$ cat config.mk
export PLATFORM = asap7
export DESIGN_NAME = lsu_datapath
export DESIGN_NICKNAME = d
export VERILOG_FILES = /design/src/rtl/lsu_datapath.sv
export SDC_FILE = /design/constraint.sdc
export NUM_CORES = 1
export LEC_CHECK = 0
export BUFFER_PORTS_ARGS = -buffer_cell BUFx2_ASAP7_75t_R
export CORE_AREA = 1 1 16.2 16.4
export CORNER = TC
export CTS_BUF_LIST = BUFx16f_ASAP7_75t_R
export DETAILED_ROUTE_END_ITERATION = 16
export DIE_AREA = 0 0 17.2 17.4
export PLACE_DENSITY = 0.64
export SKIP_LAST_GASP = 1
export SLEW_MARGIN = 20
export SYNTH_ARGS = -nofsm -noshare
export SYNTH_HDL_FRONTEND = slang
export SYNTH_SLANG_ARGS = --single-unit
$ cat constraint.sdc
# times in ps, capacitances in fF
create_clock -name clk -period 390 [get_ports clk]
set_input_delay 19.5 -clock clk [delete_from_list [all_inputs] [get_ports clk]]
set_output_delay 19.5 -clock clk [all_outputs]
set_load 1 [all_outputs]
$ cat src/rtl/lsu_datapath.sv
// Load/store unit datapath: formats core byte/half/word accesses onto a word-wide memory port.
// Runs a three-state request handshake with a bounded wait for mem_ack.
module lsu_datapath #(
  parameter int unsigned WIDTH   = 32,
  parameter int unsigned TIMEOUT = 255
) (
  input  logic             clk,
  input  logic             reset,
  input  logic             start,
  input  logic             is_store,
  input  logic [2:0]       funct3,
  input  logic [WIDTH-1:0] addr,
  input  logic [WIDTH-1:0] store_data,
  output logic             busy,
  output logic             done,
  output logic             err,
  output logic [WIDTH-1:0] load_data,
  output logic             mem_req,
  output logic             mem_we,
  output logic [WIDTH-1:0] mem_addr,
  output logic [WIDTH-1:0] mem_wdata,
  output logic [3:0]       mem_wstrb,
  input  logic [WIDTH-1:0] mem_rdata,
  input  logic             mem_ack
);

  typedef enum logic [1:0] {StIdle, StReq, StDone} state_e;

  localparam logic [7:0] TmoLast = 8'(TIMEOUT - 1);

  state_e           state_q, state_d;
  logic             is_store_q;
  logic [2:0]       funct3_q;
  logic [WIDTH-1:0] addr_q;
  logic [WIDTH-1:0] wdata_q;
  logic [3:0]       wstrb_q;
  logic             err_q;
  logic [WIDTH-1:0] load_data_q;
  logic [7:0]       tmo_cnt_q;

  logic             legal, aligned;
  logic [WIDTH-1:0] wdata_fmt;
  logic [3:0]       wstrb_fmt;
  logic [7:0]       rbyte;
  logic [15:0]      rhalf;
  logic [WIDTH-1:0] load_fmt;

  always_comb begin
    legal   = 1'b0;
    aligned = 1'b0;
    case (funct3)
      3'b000: begin legal = 1'b1;      aligned = 1'b1;                end
      3'b001: begin legal = 1'b1;      aligned = ~addr[0];            end
      3'b010: begin legal = 1'b1;      aligned = (addr[1:0] == 2'b00); end
      3'b100: begin legal = ~is_store; aligned = 1'b1;                end
      3'b101: begin legal = ~is_store; aligned = ~addr[0];            end
      default: ;
    endcase
  end

  // Stores are formatted at capture so the bus stays stable while waiting for ack.
  always_comb begin
    wdata_fmt = store_data;
    wstrb_fmt = 4'b0000;
    if (is_store) begin
      case (funct3[1:0])
        2'b00: begin
          wdata_fmt = {4{store_data[7:0]}};
          wstrb_fmt = 4'b0001 << addr[1:0];
        end
        2'b01: begin
          wdata_fmt = {2{store_data[15:0]}};
          wstrb_fmt = addr[1] ? 4'b1100 : 4'b0011;
        end
        default: wstrb_fmt = 4'b1111;
      endcase
    end
  end

  always_comb begin
    rbyte    = mem_rdata[{addr_q[1:0], 3'b000} +: 8];
    rhalf    = addr_q[1] ? mem_rdata[31:16] : mem_rdata[15:0];
    load_fmt = mem_rdata;
    case (funct3_q)
      3'b000:  load_fmt = {{24{rbyte[7]}}, rbyte};
      3'b001:  load_fmt = {{16{rhalf[15]}}, rhalf};
      3'b100:  load_fmt = {24'h0, rbyte};
      3'b101:  load_fmt = {16'h0, rhalf};
      default: load_fmt = mem_rdata;
    endcase
  end

  always_comb begin
    state_d = state_q;
    case (state_q)
      StIdle:  if (start) state_d = (legal && aligned) ? StReq : StDone;
      StReq:   if (mem_ack || (tmo_cnt_q == TmoLast)) state_d = StDone;
      StDone:  state_d = StIdle;
      default: state_d = StIdle;
    endcase
  end

  always_ff @(posedge clk) begin
    if (!reset) begin
      state_q     <= StIdle;
      is_store_q  <= 1'b0;
      funct3_q    <= 3'b000;
      addr_q      <= '0;
      wdata_q     <= '0;
      wstrb_q     <= 4'b0000;
      err_q       <= 1'b0;
      load_data_q <= '0;
      tmo_cnt_q   <= 8'd0;
    end else begin
      state_q <= state_d;
      case (state_q)
        StIdle: begin
          if (start) begin
            is_store_q <= is_store;
            funct3_q   <= funct3;
            addr_q     <= addr;
            wdata_q    <= wdata_fmt;
            wstrb_q    <= wstrb_fmt;
            err_q      <= ~(legal & aligned);
            tmo_cnt_q  <= 8'd0;
          end
        end
        StReq: begin
          if (mem_ack) begin
            err_q <= 1'b0;
            if (!is_store_q) load_data_q <= load_fmt;
          end else begin
            tmo_cnt_q <= tmo_cnt_q + 8'd1;
            if (tmo_cnt_q == TmoLast) err_q <= 1'b1;
          end
        end
        default: ;
      endcase
    end
  end

  assign busy      = (state_q != StIdle);
  assign done      = (state_q == StDone);
  assign err       = done & err_q;
  assign mem_req   = (state_q == StReq);
  assign mem_we    = mem_req & is_store_q;
  assign mem_wstrb = mem_req ? wstrb_q : 4'b0000;
  assign mem_addr  = {addr_q[WIDTH-1:2], 2'b00};
  assign mem_wdata = wdata_q;
  assign load_data = load_data_q;

endmodule

After elaboration in Yosys (flattened, before gate mapping):

Cells that the tools add are included.
Widths: inputs -> output; s select.

* bits in registers: 115
* bits of input ports: 104
* output and inout bits: 105

* add/sub/neg operators: 1
* equality and inequality tests: 15
* shifts and indexed selects: 2
* muxes and demuxes: 21
* bitwise gates (word level): 7
* reductions and logical operators: 18

Operators with widths (count)
* $pmux 32 s4: 1
* $pmux 32 s2: 1
* $mux 32: 1
* $shiftx 32x6->8: 1
* $mux 16: 1
* $mux 8: 2
* $pmux 8 s2: 1
* $eq 3x3->1 const B: 4
* $mux 4: 3
* $reduce_and 3->1: 3
* $add 8x1->8 const B: 1
* $eq 8x8->1 const B: 1
* $pmux 4 s2: 1
* $eq 3x1->1 const B: 2
* $logic_not 2->1: 3
* $logic_not 3->1: 2
* $mux 2: 3
* $reduce_or 2->1: 3
* $eq 2x1->1 const B: 2
* $ne 2x2->1 const B: 2
* $not 1->1: 4
* $pmux 1 s2: 2
* $pmux 2 s2: 1
* $reduce_and 2->1: 2
* other kinds (12): 17

Logic depth before layout (Yosys ltp):

* word-level depth: 7
* depth in mapped cells: 7
* gate-level depth less buffers: 4

Worst setup path before layout:

OpenSTA, ideal clock, no wires.

* path type: reg2reg
* start: register state_q[1]
* end: register load_data_q[0] (netlist: load_data[0])
* arrival: 241.5 ps
* slack: 129.0 ps
* stages on the path, launching flop included: 6
* path buffers: 2
* cell sequence: DFFHQNx1 BUFx2 AND4x1 AND4x1 BUFx2 AO211x2

* word-level cells in the longest chain between the ends: 2

Ends and longest elaborated chain
* start: declaration: line 31 `state_e state_q, state_d;`
* start signal: assignment: line 105 `state_q <= StIdle;`
* start signal: assignment: line 115 `state_q <= state_d;`
* $eq 2x1->1: line 116 `case (state_q)`
* $reduce_and 3->1 (no line)
* end signal: assignment: line 131 `if (!is_store_q) load_data_q <= load_fmt;`
* end: declaration: line 38 `logic [WIDTH-1:0] load_data_q;`

No other way between the ends.
A chain may end at the register's enable or synchronous reset.

Worst setup path in the final report:

* start: register state_q[1]
* end: register load_data_q[15] (netlist: load_data[15])

Same word-level chain as after synthesis.

==> reports/qor.txt <==
Routed via count -> 7,388
Worst Skew -> 11.1 ps
Grt total ovfl -> 0
Clk slew on worst S/H paths -> 12 ps
Hold buffers post-CTS -> 11
Critical path arrival -> 376 ps
Post-cts sizing count -> 0
Routed Antenna Nets -> 0
FF+latch area -> 33.5 um2
Post-synth top area cell -> DFFHQNx1
First-pass GRT wire length -> 3520 um
H-tree levels -> 4
CP max FO -> 49
Die area -> 299 um2
Pre-CTS WS -> 76.7 ps
Via density -> 6.90
Global placer's final weighted congestion -> 0.566
Count of clock tree sinks -> 115
Final Hold Fails -> 0
Setup TNS -> 0 ps
DP Cell Count -> 1,012
Die W -> 17.2 um
Mapped Cells -> 770
Dpl cell area -> 106 um2
Iter 0 DRT Violations -> 197
I/O pins -> 209
Post-Layout Cell Count -> 1,070
Total setup buffers inserted after CTS -> 0
Register bit total from synthesis -> 115
Clk Latency, worst-skew pair -> 65 ps
Status -> finished, final reports clean
Post-layout util -> 0.501
Element type at the critical path end -> flip-flop
Ratio of cells with drive above 1 in the final layout -> 0.563
Vias in the first global route -> 6,867
FP Rows -> 56
Post-Syn Area -> 92.8 um2
Final period util -> 0.845
Peak supply drop -> 4610 uV
Min-delay worst type -> in2reg
Largest cells by area after synthesis -> DFFHQNx1 (36%), OA211x2 (11%), OA21x2 (7.1%)
Area growth from synthesis to layout -> 23.9%
Core ar. -> 229 um2
I/O Buffers -> 206
# setup viols final -> 0
DRC viols -> 0
Worst Tran Pin Value -> 172 ps
Dpl hpwl -> 1670 um
Fmax -> 3040 MHz
Commonest non-fill, non-tap cell in the layout -> BUFx2
Height of the die -> 17.4 um
Sequential area share after synthesis -> 0.361
Crit Path Class -> reg2reg
Area of the multi-input gates -> 47.3 um2
Ant. Diodes -> 0
Design Area, Final -> 115 um2
M2 wire length -> 909 um
Netlist cell types -> 31
Initial Utilization -> 0.405
# fillers -> 1,260
Startpoint type of the worst setup path -> flip-flop
Yosys warns -> 1
RSZ-0062 raised after global routing -> no
Root Buffer -> BUFx16f
GRT Overall Usage -> 0.0924
M3 wire length -> 1050 um
Crit path setup slack, layout -> 60.6 ps
Final worst path period need -> 329 ps
Max-slew violations -> 0
Pwr/cell area -> 10,200 nW/um2
Pin count of the biggest net entering global routing -> 50
Final nets -> 1,049
Max Buffers Root-to-Sink -> 2
CTS buffer count -> 17
Worst Path Required -> 437 ps
Avg Synthesized Cell Area -> 0.121 um2
Routed wire length -> 2310 um
Leakage -> 108 nW
Commonest cells after routing, fill and taps aside -> BUFx2 (232), INVx1 (115), DFFHQNx1 (115)
Wire per inst -> 2.16 um
M4 Wirelength -> 259 um
Synth top area share -> 0.361
DR pass1 iterations -> 4
Max-cap viol count -> 0
Max_slew headroom -> 0.461
CTS tree -> done
[cells in the mapped netlist]
cell type and instances:
AND3x1 26, OR5x1 2, AND2x2 45, AOI221x1 16
OR4x1 5, AO31x2 1, DFFHQNx1 115, OR2x2 56
OA21x2 65, OA211x2 84, BUFx3 2, NOR3x1 1
NOR2x1 8, INVx2 2, AO22x2 1, AND5x1 2
NAND2x1 18, NAND3x1 1, AOI21x1 4, AND4x1 12
AO221x1 18, OAI21x1 2, INVx1 115, AO21x1 66
AOI22x1 1, BUFx6f 2, BUFx2 86, AO211x2 7
TIELOx1 1, OR3x1 5, INVx3 1
[flip-flops by register name (all words and copies together) (netlist names)]
name        count
mem_wdata      32
tmo_cnt_q       8
err_q           1
load_data      32
wstrb_q         4
state_q         2
funct3_q        3
is_store_q      1
addr_q         32
[report_power, final]
part	internal, mW	switching, mW
clock	0.360	0.186
combinational	0.114	0.106
sequential	0.389	0.0156
[final timing paths]
check / from / endpoint / slack (ps) / depth (start not counted)
max reg2reg: state_q[1] / load_data[15] / 61 / 5
max: state_q[1] / load_data[15] / 61 / 5
min: mem_rdata[15] / load_data[15] / 8 / 4
min reg2reg: tmo_cnt_q[4] / tmo_cnt_q[4] / 58 / 1
[critical path: stages (launching register included)]
cell and delay, ps:
DFFHQNx1 94, INVx2 26, OR4x1 46, BUFx6f 33, AOI221x1 70, AOI221x1 35
[stage by stage]
stage	power (mW)	hold slack [ps]
after floorplan	0.577	30.6
after global placement	0.629	56.1
after detailed placement	0.629	57.1
after CTS	1.17	0.0443
after global routing	1.20	9.40
final	1.17	7.97
[layer usage]
metal  track usage  part of all wire
M2           0.201              0.39
M3           0.173              0.45
M4          0.0485              0.11
M5          0.0312             0.040
M6               0                 0
M7               0                 0
[cell families after synthesis]
family	Yosys count	share of synthesized area
buffers and inverters	208	0.129
flip-flops	115	0.361
AO/OA/AOI/OAI	265	0.333
AND/OR/NAND/NOR	181	0.176
other	1	0.000471
[layout make-up]
type	count	area share
Clock inverter	12	0.00773
Tap cell	112	0.0284
Tie cell	2	0.000760
Timing Repair Buffer	245	0.159
Multi-Input combinational cell	446	0.411
Clock buffer	20	0.0558
Inverter	118	0.0454
Sequential cell	115	0.291
No activity file was read; power rests on OpenSTA's default activity.
